===== src/rtl/rng_pkg.sv =====
// Shared constants for the xorshift32 card generator.
// No logic here: shift amounts, deck geometry and the post-reset seed.
package rng_pkg;

    localparam int SHL_A = 13;
    localparam int SHR_B = 17;
    localparam int SHL_C = 5;

    localparam int DECK_SIZE = 52;
    localparam int NUM_RANKS = 13;

    localparam logic [31:0] DEFAULT_SEED = 32'h0000_0001;

endpackage


===== src/rtl/rng_card_map.sv =====
// Maps a 32-bit value to deck index (x mod 52) and rank ((index mod 13) + 1).
// Latency: combinational; backpressure: none.
module rng_card_map
    import rng_pkg::*;
(
    input  logic [31:0] x,
    output logic [5:0]  index,
    output logic [3:0]  rank
);

    // x mod 52 == 4 * ((x >> 2) mod 13) + x[1:0]; the mod-13 uses 2^12 == 1 and
    // 2^4 == 3 (mod 13) to fold the operand down to a five-bit value.
    function automatic logic [3:0] fold_mod13(input logic [29:0] q);
        logic [13:0] s1;
        logic [12:0] s2;
        logic [9:0]  s3;
        logic [7:0]  s4;
        logic [5:0]  s5;
        logic [4:0]  s6;
        s1 = 14'(q[11:0]) + 14'(q[23:12]) + 14'(q[29:24]);
        s2 = 13'(s1[11:0]) + 13'(s1[13:12]);
        s3 = 10'(s2[12:4]) * 10'd3 + 10'(s2[3:0]);
        s4 = 8'(s3[9:4]) * 8'd3 + 8'(s3[3:0]);
        s5 = 6'(s4[7:4]) * 6'd3 + 6'(s4[3:0]);
        s6 = 5'(s5[5:4]) * 5'd3 + 5'(s5[3:0]);
        return (s6 >= 5'(NUM_RANKS)) ? 4'(s6 - 5'(NUM_RANKS)) : s6[3:0];
    endfunction

    logic [3:0] quarter_mod;
    logic [3:0] rem;

    always_comb begin
        quarter_mod = fold_mod13(x[31:2]);
        index       = {quarter_mod, x[1:0]};

        // index < 52, so at most three subtractions of 13
        if (index >= 6'(3 * NUM_RANKS)) begin
            rem = 4'(index - 6'(3 * NUM_RANKS));
        end else if (index >= 6'(2 * NUM_RANKS)) begin
            rem = 4'(index - 6'(2 * NUM_RANKS));
        end else if (index >= 6'(NUM_RANKS)) begin
            rem = 4'(index - 6'(NUM_RANKS));
        end else begin
            rem = index[3:0];
        end
        rank = rem + 4'd1;
    end

endmodule


===== src/rtl/rng_xorshift32_step.sv =====
// One xorshift32 step, y = f(x); maps 0 to 0.
// Latency: combinational; backpressure: none.
module rng_xorshift32_step
    import rng_pkg::*;
(
    input  logic [31:0] x,
    output logic [31:0] y
);

    logic [31:0] t0;
    logic [31:0] t1;

    always_comb begin
        t0 = x ^ (x << SHL_A);
        t1 = t0 ^ (t0 >> SHR_B);
        y  = t1 ^ (t1 << SHL_C);
    end

endmodule


===== src/rtl/rng.sv =====
// Seedable xorshift32 generator with card mapping plus a free combinational step.
// Latency: next/next_rank 0 cycles, state 1 cycle; backpressure: none, every cycle accepts a command.
module rng #(
    parameter logic [31:0] DEFAULT_SEED = rng_pkg::DEFAULT_SEED
) (
    input  logic        clk,
    input  logic        rst_n,
    input  logic [31:0] current,
    output logic [31:0] next,
    output logic [3:0]  next_rank,
    input  logic        seed_load,
    input  logic [31:0] seed,
    input  logic        step,
    output logic [31:0] state,
    output logic [5:0]  card_index,
    output logic [3:0]  card_rank
);

    import rng_pkg::*;

    logic [31:0] state_q;
    logic [31:0] state_step;
    logic [5:0]  next_index_unused;

    rng_xorshift32_step u_next_step (
        .x (current),
        .y (next)
    );

    rng_xorshift32_step u_state_step (
        .x (state_q),
        .y (state_step)
    );

    rng_card_map u_next_map (
        .x     (next),
        .index (next_index_unused),
        .rank  (next_rank)
    );

    rng_card_map u_state_map (
        .x     (state_q),
        .index (card_index),
        .rank  (card_rank)
    );

    // A zero seed would lock xorshift at 0 forever, so it is replaced.
    always_ff @(posedge clk) begin
        if (!rst_n) begin
            state_q <= DEFAULT_SEED;
        end else if (seed_load) begin
            state_q <= (seed == 32'd0) ? DEFAULT_SEED : seed;
        end else if (step) begin
            state_q <= state_step;
        end
    end

    assign state = state_q;

endmodule


===== config.mk =====
export PLATFORM = asap7
export DESIGN_NAME = rng
export DESIGN_NICKNAME = d
export VERILOG_FILES = /design/src/rtl/rng_pkg.sv /design/src/rtl/rng_card_map.sv /design/src/rtl/rng_xorshift32_step.sv /design/src/rtl/rng.sv
export SDC_FILE = /design/constraint.sdc
export NUM_CORES = 1
export LEC_CHECK = 0
export BUFFER_PORTS_ARGS = -buffer_cell BUFx3_ASAP7_75t_R
export CAP_MARGIN = 10
export CORE_AREA = 1.2 1.2 23.3 23.5
export CORNER = TC
export DETAILED_ROUTE_END_ITERATION = 16
export DIE_AREA = 0 0 24.5 24.7
export PLACE_DENSITY_LB_ADDON = 0.25
export RECOVER_POWER = 25
export SYNTH_ARGS = -nofsm -noshare
export SYNTH_HDL_FRONTEND = slang
export SYNTH_SLANG_ARGS = --single-unit

===== constraint.sdc =====
# times in ps, capacitances in fF
create_clock -name clk -period 3030 [get_ports clk]
set_clock_uncertainty 20 [all_clocks]
set_input_delay 606 -clock clk [delete_from_list [all_inputs] [get_ports clk]]
set_output_delay 606 -clock clk [all_outputs]
set_load 10 [all_outputs]

# Word level (Yosys, flattened, before mapping)

Index checks and enable logic that the tools add are counted.
Widths: inputs -> output; s select.

Bits of input ports: 68
Word-level logic and storage cells: 60
Register bits: 32
Output and inout bits: 78

Add/sub/neg operators: 24
Multiply operators: 8
Magnitude comparators: 8
Muxes and demuxes: 11
Bitwise gates (word level): 6
Reduce and logical (&&, ||, !) cells: 2

Operators by type and width:

| kind                 | number |
|---|---|
| $xor 32x32->32       | 4 |
| $mux 32              | 3 |
| $xor 32x15->32       | 2 |
| $logic_not 32->1     | 1 |
| $mux 4               | 8 |
| $add 14x6->14        | 2 |
| $add 12x12->13       | 2 |
| $add 12x2->13        | 2 |
| $sub 4x4->4 const B  | 6 |
| $add 10x4->10        | 2 |
| $mul 9x2->10 const B | 2 |
| $add 8x4->8          | 2 |
| $mul 6x2->8 const B  | 2 |
| $add 6x4->6          | 2 |
| $ge 6x4->1 const B   | 2 |
| $ge 6x5->1 const B   | 2 |
| $ge 6x6->1 const B   | 2 |
| $mul 4x2->6 const B  | 2 |
| $add 4x4->5          | 2 |
| $ge 5x4->1 const B   | 2 |
| $add 4x1->4 const B  | 2 |
| $mul 2x2->4 const B  | 2 |
| $sub 4x3->4 const B  | 2 |
| $reduce_bool 2->1    | 1 |

# Depth between registers and ports, before layout

Gate-level depths: netlist (run 1).

Depth in word-level cells: 21
Mapped depth: 60
Depth with buffers taken out: 57

# Cells and area by module

From an unflattened synthesis (run 1), not the netlist that was laid out.

Cell total of the unflattened synthesis: 1359
Area, all modules: 163.252 um^2

Modules (own cells, without submodules):

| module              | instances | cells an instance | seq. area each (um^2) | area an instance (um^2) |
|---|---|---|---|---|
| rng_card_map        | 2         | 505               | 0.000                 | 58.597 |
| rng                 | 1         | 221               | 9.331                 | 25.296 |
| rng_xorshift32_step | 2         | 64                | 0.000                 | 10.381 |

# Least setup slack after synthesis (run 1)

No wires, ideal clock.

Path kind: in2out
From: in current[26]
To: out next_rank[2]
Stages: 55
Arrival: 2581.3 ps
Path buffers: 2
Path slack: -177.3 ps
Data required time: 2404.0 ps
Cells stage by stage: XNOR2x1 > XNOR2x1 > XNOR2x2 > NAND2x1 > FAx1 > FAx1 > INVx1 > FAx1 > INVx1 > FAx1 > OAI22x1 > AND4x2 > AO22x2 > AND4x2 > AO31x2 > NAND2x1 > FAx1 > NOR2x1 > (+19 left out) > INVx2 > FAx1 > NAND3x1 > AOI21x1 > OR3x1 > AO22x1 > AND4x2 > AND2x2 > FAx1 > BUFx2 > MAJx2 > OR3x1 > AOI22x1 > BUFx2 > AND4x1 > NAND3x1 > OA211x2 > AOI22x1

Word-level cells in the longest chain between the ends: 21
Elaborated cells on any way between the ends: 27
Those cells by class: add/sub: 12; mul: 4; order compare: 4; mux: 4; bitwise: 3

RTL lines:

| what                                             | RTL line                               | RTL |
|---|---|---|
| start, declared                                  | rng.sv:8                               | `input logic [31:0] current,` |
| $xor 32x32->32 (*)                               | rng_xorshift32_step.sv:14              | `t0 = x ^ (x << SHL_A);` |
| $xor 32x15->32 (*)                               | rng_xorshift32_step.sv:15              | `t1 = t0 ^ (t0 >> SHR_B);` |
| $xor 32x32->32 (*)                               | rng_xorshift32_step.sv:16              | `y = t1 ^ (t1 << SHL_C);` |
| net next[14]                                     | rng.sv:9                               | `output logic [31:0] next,` |
| $add 12x12->13 (*)                               | rng_card_map.sv:20                     | `s1 = 14'(q[11:0]) + 14'(q[23:12]) + 14'(q[29:24]);` |
| $add 14x6->14 (*)                                | rng_card_map.sv:20                     |  |
| $add 12x2->13 (*)                                | rng_card_map.sv:21                     | `s2 = 13'(s1[11:0]) + 13'(s1[13:12]);` |
| $mul 9x2->10                                     | rng_card_map.sv:22                     | `s3 = 10'(s2[12:4]) * 10'd3 + 10'(s2[3:0]);` |
| (+6 left out)                                    | --                                     |  |
| $add 4x4->5 (*)                                  | rng_card_map.sv:25                     | `s6 = 5'(s5[5:4]) * 5'd3 + 5'(s5[3:0]);` |
| $sub 4x4->4 / $ge 5x4->1 (equally long branches) | rng_card_map.sv:26                     | `return (s6 >= 5'(NUM_RANKS)) ? 4'(s6 - 5'(NUM_RANKS)) : s6[3:0];` |
| $mux 4 (*)                                       | rng_card_map.sv:26                     |  |
| $ge 6x4->1 / $sub 4x4->4 (equally long branches) | rng_card_map.sv:41, rng_card_map.sv:42 |  |
| $mux 4                                           | rng_card_map.sv:41                     | `end else if (index >= 6'(NUM_RANKS)) begin` |
| $mux 4                                           | rng_card_map.sv:39                     | `end else if (index >= 6'(2 * NUM_RANKS)) begin` |
| $mux 4 (*)                                       | rng_card_map.sv:37                     | `if (index >= 6'(3 * NUM_RANKS)) begin` |
| $add 4x1->4 (*)                                  | rng_card_map.sv:46                     | `rank = rem + 4'd1;` |
| end, declared                                    | rng.sv:10                              | `output logic [3:0] next_rank,` |

Mark *: on every way through the listed nets, which the timed path passes. The rest lies on a longest branch.

# Final worst setup path (run 1)

From: in current[14]
To: out next_rank[1]

Word-level cells in the longest chain between the ends: 21
Elaborated cells on any way between the ends: 24
Those cells by class: add/sub: 9; mul: 4; order compare: 4; mux: 4; bitwise: 3

RTL lines:

| what                                             | RTL line |
|---|---|
| $xor 32x32->32 (*)                               | rng_xorshift32_step.sv:14 |
| $xor 32x15->32 (*)                               | rng_xorshift32_step.sv:15 |
| $xor 32x32->32 (*)                               | rng_xorshift32_step.sv:16 |
| $add 12x12->13                                   | rng_card_map.sv:20 |
| $add 14x6->14 (*)                                | rng_card_map.sv:20 |
| $add 12x2->13 (*)                                | rng_card_map.sv:21 |
| $mul 9x2->10                                     | rng_card_map.sv:22 |
| $add 10x4->10 (*)                                | rng_card_map.sv:22 |
| (+5 left out)                                    | -- |
| $add 4x4->5 (*)                                  | rng_card_map.sv:25 |
| $sub 4x4->4 / $ge 5x4->1 (equally long branches) | rng_card_map.sv:26 |
| $mux 4 (*)                                       | rng_card_map.sv:26 |
| $ge 6x4->1                                       | rng_card_map.sv:41 |
| $mux 4                                           | rng_card_map.sv:41 |
| $mux 4                                           | rng_card_map.sv:39 |
| $mux 4 (*)                                       | rng_card_map.sv:37 |
| $add 4x1->4 (*)                                  | rng_card_map.sv:46 |

Every way passes the cells marked *; elsewhere a longest branch is shown, timed or not.

==> results of run 1 <==
## through the flow
| stage | utilization (%) | TNS (ps) |
|---|---|---|
| after floorplan | - | -483 |
| after global placement | 38.5 | -104 |
| after detailed placement | 38.5 | -188 |
| after CTS | 38.8 | 0 |
| after global routing | 39.7 | -18.5 |
| final | 39.7 | 0 |
## layer usage
layer  track usage [%]  wire length, um  share of wire [%]
M4                1.38              219                5.7
M3                16.0             2010                 53
M7                   0                0                  0
M5                1.08               82                2.1
M2                16.8             1510                 40
M6                   0                0                  0
## worst reg2reg max path, stage delays in order (launching register included)
cell	delay, ps
DFFHQNx1	98
XNOR2x2	55
XNOR2x2	33
XNOR2x2	37
AND2x2	20
XNOR2x2	28
AO21x1	18
AND2x2	20
## how the worst min path moves through the flow
stage | end | slack (ps) | start | cells after the start
floorplan | state[27] | 82 | state[27] | 4
global placement | state[30] | 86 | state[30] | 4
detailed placement | state[30] | 87 | state[30] | 4
CTS | state[30] | 87 | state[30] | 4
global route | state[30] | 91 | state[30] | 4
finish | state[30] | 87 | state[30] | 4
## what timing repair did
action	4_1_cts	5_1_grt
pin swaps	4	63
endpoints found under the hold margin	0	0
setup endpoints to repair	4	4
gates cloned	0	1
setup buffers	6	30
gates resized for setup	1	29
## kinds of logic after synthesis
logic type	Yosys count	synth area share, %
xor gates and xnor gates	274	26.3
and+or+nand+nor	502	28.3
AOI/OAI and AO/OA	342	26.7
buffers and inverters	210	6.99
adders and majority gates	57	6.09
DFF	32	5.54
## layout make-up
cell class	count	area (um2)
flip-flops and latches	32	9.33
fillers	2442	294
well taps	164	4.78
repair buffers	255	23.1
clock buffers	7	1.11
clock inverters	1	0.0729
inverters	147	6.68
multi-input cells	1176	148
## cells in the final DEF (no fill, tap or decap), types with 20 or more instances in the layout
cell      netlist  routed
AND4x1         27      27
DFFHQNx1       32      32
AND3x1         45      44
OAI21x1        29      29
OA211x2        22      22
OR4x1          41      40
AO221x1        27      27
OR2x2          37      37
BUFx3           8     235
NOR2x1         40      40
FAx1           38      38
INVx1         139     138
OA21x2         39      39
NAND2x1        61      57
AND2x2        140     137
XOR2x2         57      57
AOI21x1        23      23
XNOR2x2       193     193
AO21x1         81      80
AOI211x1       20      20
OR3x1          57      57
==> metrics.csv, run 1 <==
metric,value,unit
largest net degree at the start of global routing,46,
placed cell area,188,um2
DP Cell Count,1737,
Worst-Skew Late Latency,48,ps
"Net Count, Synth",1523,
CP startpoint,current[14],
post-synthesis cell type count,55,
syn_area_per_cell,0.119,um2
H-tree depth,2,
crit-path max FO,8,
setup slack after layout,67.8,ps
CTS root buf,BUFx8,
post-synth top area share,18.4,%
clk sinks,32,
max-cap violations,0,
Crit Path Class,in -> out,
global-route wire length before repair,6.00,mm
end point of the critical path,next_rank[1],
First DRT Iteration DRCs,220,
"Reg clk slew, reported paths",15,ps
"Cell Area, Synth",168,um2
Post-synth top cells,"XNOR2x2, AND2x2, INVx1, AO21x1, NAND2x1",
Setup-failing EPs final,0,
"Hold Violations, Final",0,
CTS tree,built,
Tot GR Track Use,7.35,%
Tcrit/Tclk final,97.8,%
Layout Cells excl Fill,1782,
Worst Hold Class,reg -> reg,
CP max-delay cell,FAx1,
post-synth top area cell,XNOR2x2,
Chip Width,24.5,um
height of the die,24.7,um
GRT overflow,0,
Slew @ Worst Pin,174,ps
Placeable Area,488,um2
R2R Path Start,state[18],
required time worst endpoint,2404,ps
DRT antenna net count,0,
n_diodes,0,
row count,82,
Final HPWL DP,3.22,mm
fin nets,1723,
worst-case hold slack,87.1,ps
ratio of cells with drive above 1 in the final layout,53.1,%
run status,"complete, no violations",
Max Buffers Root-to-Sink,2,
Crit path buffers/inverters,11,
critical path's largest stage delay,62,ps
pre-CTS WS,-50.7,ps
top-count cell post-synth,XNOR2x2,
DRT Pass-1 Iters,4,
Slew headroom,45.5,%
Synth area leaders,"XNOR2x2, AND2x2, DFFHQNx1",
Buffers on Ports,145,
drt wl/cell,2.14,um
crit path DAT,2336,ps
ys async rst share,0,%
hold_buf cts,0,
Setup crit end kind,output port,
"Seq/Total Area, Yosys",5.54,%
fin crit period,2962,ps
CTS buffer count,5,
cell mode on critical path,FAx1,
R2R depth,7,
"Design Area, Final",193,um2
Initial Utilization,34.5,%
Mapped Cells,1417,
Stages on worst setup path,60,
Peak Freq,338,MHz
Max Transition Viols Final,0,
Yosys warnings,1,
ys flop type,DFFHQNx1,
io pins,146,
routed vias,13000,
full die area,605,um2
via/cell ratio,7.29,
Yosys reg bits,32,
FF-to-FF setup slack,2690,ps
Reg-to-Reg End,state[14],
routability-driven placement congestion ratio,0.550,
vias in the first global route,12200,
Setup crit start kind,input port,
max FFs per register,32,
# DRC,0,
Syn-to-layout area delta,14.9,%
Worst path top cell family by delay,simple AND/OR/NAND/NOR gates,
Routed WL,3.82,mm
Power of run 1 is left out: the tool's default activity adds up to more than one toggle a clock period on the data nets, which glitch-free logic cannot reach.
==> run 2, diff against run 1 <==
--- a/config.mk
+++ b/config.mk
@@ -7,10 +7,10 @@
 export LEC_CHECK = 0
 export BUFFER_PORTS_ARGS = -buffer_cell BUFx3_ASAP7_75t_R
 export CAP_MARGIN = 10
-export CORE_AREA = 1.2 1.2 23.3 23.5
+export CORE_AREA = 1.2 1.2 26.7 20.5
 export CORNER = TC
 export DETAILED_ROUTE_END_ITERATION = 16
-export DIE_AREA = 0 0 24.5 24.7
+export DIE_AREA = 0 0 27.9 21.7
 export PLACE_DENSITY_LB_ADDON = 0.25
 export RECOVER_POWER = 25
 export SYNTH_ARGS = -nofsm -noshare
==> constraint.sdc (replaced) <==
# times in ps, capacitances in fF
create_clock -name clk -period 3030 [get_ports clk]
set_clock_uncertainty 20 [all_clocks]
set_input_delay 151.5 -clock clk [delete_from_list [all_inputs] [get_ports clk]]
set_output_delay 151.5 -clock clk [all_outputs]
set_load 10 [all_outputs]
==> run 2 against run 1 <==
Via count fell by 0.43%. Die area barely moved. Sequential cell count did not move. Fmax rose by 17%. Highest routed layer unchanged.
==> metrics.csv, run 2 (synthesis results as in run 1) <==
metric,value,unit
run status,"complete, no violations",
max-cap violations,0,
Reg-to-Reg End,state[19],
Syn-to-layout area delta,8.15,%
Slew @ Worst Pin,220,ps
Setup-failing EPs final,0,
Buffers on Ports,145,
"Reg clk slew, reported paths",14,ps
Tcrit/Tclk final,83.8,%
RSZ-0062 raised after global routing,false,
Worst path top cell family by delay,adder cells,
CTS root buf,BUFx8,
CTS tree,built,
Hold Path Origin,state[31],
First DRT Iteration DRCs,281,
clk sinks,32,
Min-Delay Endpoint,state[31],
required time worst endpoint,2859,ps
global-route wire length before repair,6.12,mm
Crit Path Class,in -> out,
CP max-delay cell,FAx1,
Max Transition Viols Final,0,
# DRC,0,
Crit path buffers/inverters,8,
io pins,146,
Initial Utilization,35.0,%
hold_buf cts,0,
routability-driven placement congestion ratio,0.577,
row count,70,
FF+latch area,9.33,um2
cell mode on critical path,FAx1,
"Hold Violations, Final",0,
CTS buffer count,5,
Placeable Area,481,um2
Setup crit start kind,input port,
height of the die,21.7,um
drt wl/cell,2.32,um
vias in the first global route,11700,
fin nets,1612,
H-tree depth,2,
GRT overflow,0,
crit-path max FO,12,
filler instances,2386,
routed vias,12900,
Multi-input gate area,147,um2
Worst Hold Class,reg -> reg,
Resized Gates After CTS,0,
"most common cell after layout, fill and taps aside",XNOR2x2,
Max Buffers Root-to-Sink,2,
# Post-CTS Setup Buffers,0,
full die area,605,um2
fin crit period,2538,ps
R2R depth,7,
Slew headroom,31.3,%
Peak Freq,394,MHz
Routed WL,3.91,mm
DRT antenna net count,0,
n_diodes,0,
FF-to-FF setup slack,2694,ps
most frequent cells in the layout,"XNOR2x2, AND2x2, INVx1",
max FFs per register,32,
Final HPWL DP,3.31,mm
Tot GR Track Use,7.52,%
ratio of cells with drive above 1 in the final layout,48.7,%
R2R Path Start,state[18],
Setup crit end kind,output port,
Stages on worst setup path,56,
Chip Width,27.9,um
largest net degree at the start of global routing,46,
crit path DAT,2367,ps
DRT Pass-1 Iters,6,
Setup TNS Final,0,ps
Worst-Skew Late Latency,47,ps
critical path's largest stage delay,160,ps
via/cell ratio,7.69,
Hold Path Depth,4,
[run 2: cell count changes in the layout (fill, tap and decap cells not counted), moves of 3 or more]
cell,delta
BUFx3,-100
BUFx4f,-6
BUFx6f,-4
NAND2x1,+4
NAND2x2,-4
AND2x2,+3
AND2x4,-3
BUFx12f,-3
[run 2: routing by layer]
metal / wire, um / GRT usage [%] / vias to the layer above
M5: 60 / 0.812 / 0
M3: 1750 / 13.7 / 616
M1: - / - / 5018
M7: 0 / 0 / -
M4: 328 / 2.08 / 76
M2: 1760 / 20.0 / 7231
M6: 0 / 0 / 0
[run 2: tightest hold or removal path: stages (launching register included)]
cell      delay, ps
DFFHQNx1         57
OR3x1            19
INVx1             6
AO221x1          19
AND2x2           18
[run 2: how the worst max path moves through the flow]
stage / from / to
floorplan: current[26] / next_rank[2]
global placement: current[18] / next_rank[1]
detailed placement: current[18] / next_rank[1]
CTS: current[18] / next_rank[1]
global route: state[3] / card_rank[2]
finish: current[18] / next_rank[1]
[run 2: final cells by class]
class | count | area share [%]
inverters | 147 | 3.66
well taps | 176 | 2.82
flip-flops and latches | 32 | 5.13
multi-input cells | 1175 | 80.9
repair buffers | 145 | 6.89
clock buffers | 7 | 0.633
[run 2: metrics by stage]
step / instance area [um2] / hold WS, ps / std cells / util [%] / worst slack (ps)
2_1_floorplan: 168 / 81.5 / 1417 / - / 732
3_3_place_gp: 181 / 85.7 / 1675 / 37.7 / 552
3_5_place_dp: 181 / 85.4 / 1675 / 37.7 / 507
4_1_cts: 182 / 86.3 / 1682 / 37.9 / 504
5_1_grt: 182 / 90.6 / 1682 / 37.9 / 392
6_report: 182 / 86.2 / 1682 / 37.9 / 492
Power of run 2 is left out for the same reason.
==> run 3, diff against run 2 <==
==> constraint.sdc (replaced) <==
# times in ps, capacitances in fF
create_clock -name clk -period 2180 [get_ports clk]
set_clock_uncertainty 20 [all_clocks]
set_input_delay 109 -clock clk [delete_from_list [all_inputs] [get_ports clk]]
set_output_delay 109 -clock clk [all_outputs]
set_load 10 [all_outputs]
==> run 3 against run 2 <==
Worst hold slack got worse by 3.9 ps. Sequential share of layout area shrank 0.14 points. Die area did not move.
==> metrics.csv, run 3 (synthesis results as in run 1) <==
metric,value,unit
full die area,605,um2
clk sinks,32,
max-cap violations,0,
Crit path buffers/inverters,10,
routability-driven placement congestion ratio,0.585,
Setup crit start kind,input port,
pre-CTS WS,-59.2,ps
Worst-Skew Late Latency,49,ps
Max Transition Viols Final,0,
Tcrit/Tclk final,96.6,%
Initial Utilization,35.0,%
GRT overflow,0,
Multi-input gate area,147,um2
cell mode on critical path,FAx1,
Crit Path Class,in -> out,
"most common cell after layout, fill and taps aside",XNOR2x2,
via/cell ratio,7.65,
Worst Hold Class,in -> reg,
Slew @ Worst Pin,171,ps
Syn-to-layout area delta,11.1,%
FF+latch area,9.33,um2
Placeable Area,481,um2
R2R depth,7,
Peak Freq,475,MHz
Chip Width,27.9,um
fin crit period,2105,ps
"Reg clk slew, reported paths",16,ps
CTS tree,built,
Min-Delay Endpoint,state[29],
setup slack after layout,75.2,ps
Buffers on Ports,145,
largest net degree at the start of global routing,46,
crit path DAT,1976,ps
CTS buffer count,5,
Setup-failing EPs final,0,
Tot GR Track Use,7.47,%
fin nets,1667,
CTS root buf,BUFx8,
Max Buffers Root-to-Sink,2,
Routed WL,3.90,mm
Setup crit end kind,output port,
height of the die,21.7,um
Worst path top cell family by delay,simple AND/OR/NAND/NOR gates,
First DRT Iteration DRCs,341,
required time worst endpoint,2051,ps
H-tree depth,2,
Reg-to-Reg End,state[14],
# DRC,0,
DRT Pass-1 Iters,4,
DRT antenna net count,0,
n_diodes,0,
ratio of cells with drive above 1 in the final layout,51.1,%
io pins,146,
Slew headroom,46.4,%
run status,"complete, no violations",
CP max-delay cell,FAx1,
Hold Path Depth,3,
most frequent cells in the layout,"XNOR2x2, BUFx3, AND2x2",
critical path's largest stage delay,77,ps
Hold Path Origin,seed[29],
global-route wire length before repair,6.07,mm
R2R Path Start,state[13],
"Hold Violations, Final",0,
routed vias,13300,
drt wl/cell,2.24,um
max FFs per register,32,
vias in the first global route,11900,
FF-to-FF setup slack,1845,ps
Final HPWL DP,3.29,mm
crit-path max FO,24,
filler instances,2406,
row count,70,
[run 3: layer usage]
metal,routed length (um),track usage (%),vias to the layer above
M1,-,-,5135
M2,1720,19.4,7431
M3,1780,13.8,646
M4,342,2.15,77
M5,57,0.871,2
M6,0,0,0
M7,0,0,-
[run 3: how the worst max path moves through the flow]
stage / from / end / slack [ps] / cells after the start
5_1_grt: current[18] / next_rank[3] / -6 / 56
3_3_place_gp: current[18] / next_rank[1] / -55 / 55
3_5_place_dp: current[18] / next_rank[1] / -59 / 55
2_1_floorplan: current[31] / next_rank[2] / -2 / 56
4_1_cts: current[18] / next_rank[3] / 10 / 56
6_report: current[18] / next_rank[3] / 75 / 56
[run 3: area by class of cell]
cell class | instances | area share [%]
Multi-Input combinational cell | 1175 | 78.8
Timing Repair Buffer | 200 | 9.22
Sequential cell | 32 | 4.99
Inverter | 147 | 3.58
Tap cell | 176 | 2.74
Clock buffer | 7 | 0.616
Clock inverter | 1 | 0.0390
[run 3: metrics by stage]
stage,cells,hold slack [ps],TNS [ps],utilization (%),instance area [um2]
3_5_place_dp,1700,85.4,-244,38.2,183
6_report,1738,82.4,0,38.9,187
5_1_grt,1738,81.2,-15.7,38.9,187
3_3_place_gp,1700,86.1,-190,38.2,183
2_1_floorplan,1417,81.5,-1.58,-,169
4_1_cts,1721,81.6,0,38.7,186
[run 3: worst register-to-register path, stage by stage, from the launching register on]
cell and delay (ps):
DFFHQNx1 88, XNOR2x2 58, XNOR2x2 33, XNOR2x2 37
AND2x2 22, XNOR2x2 28, AO21x1 17, AND2x2 20
[run 3: what timing repair did]
item	4_1_cts	5_1_grt
endpoints found under the setup margin	8	8
resized for setup	1	1
hold buffers	0	0
setup buffers	13	17
pin swaps	8	15
Power of run 3 is left out for the same reason.
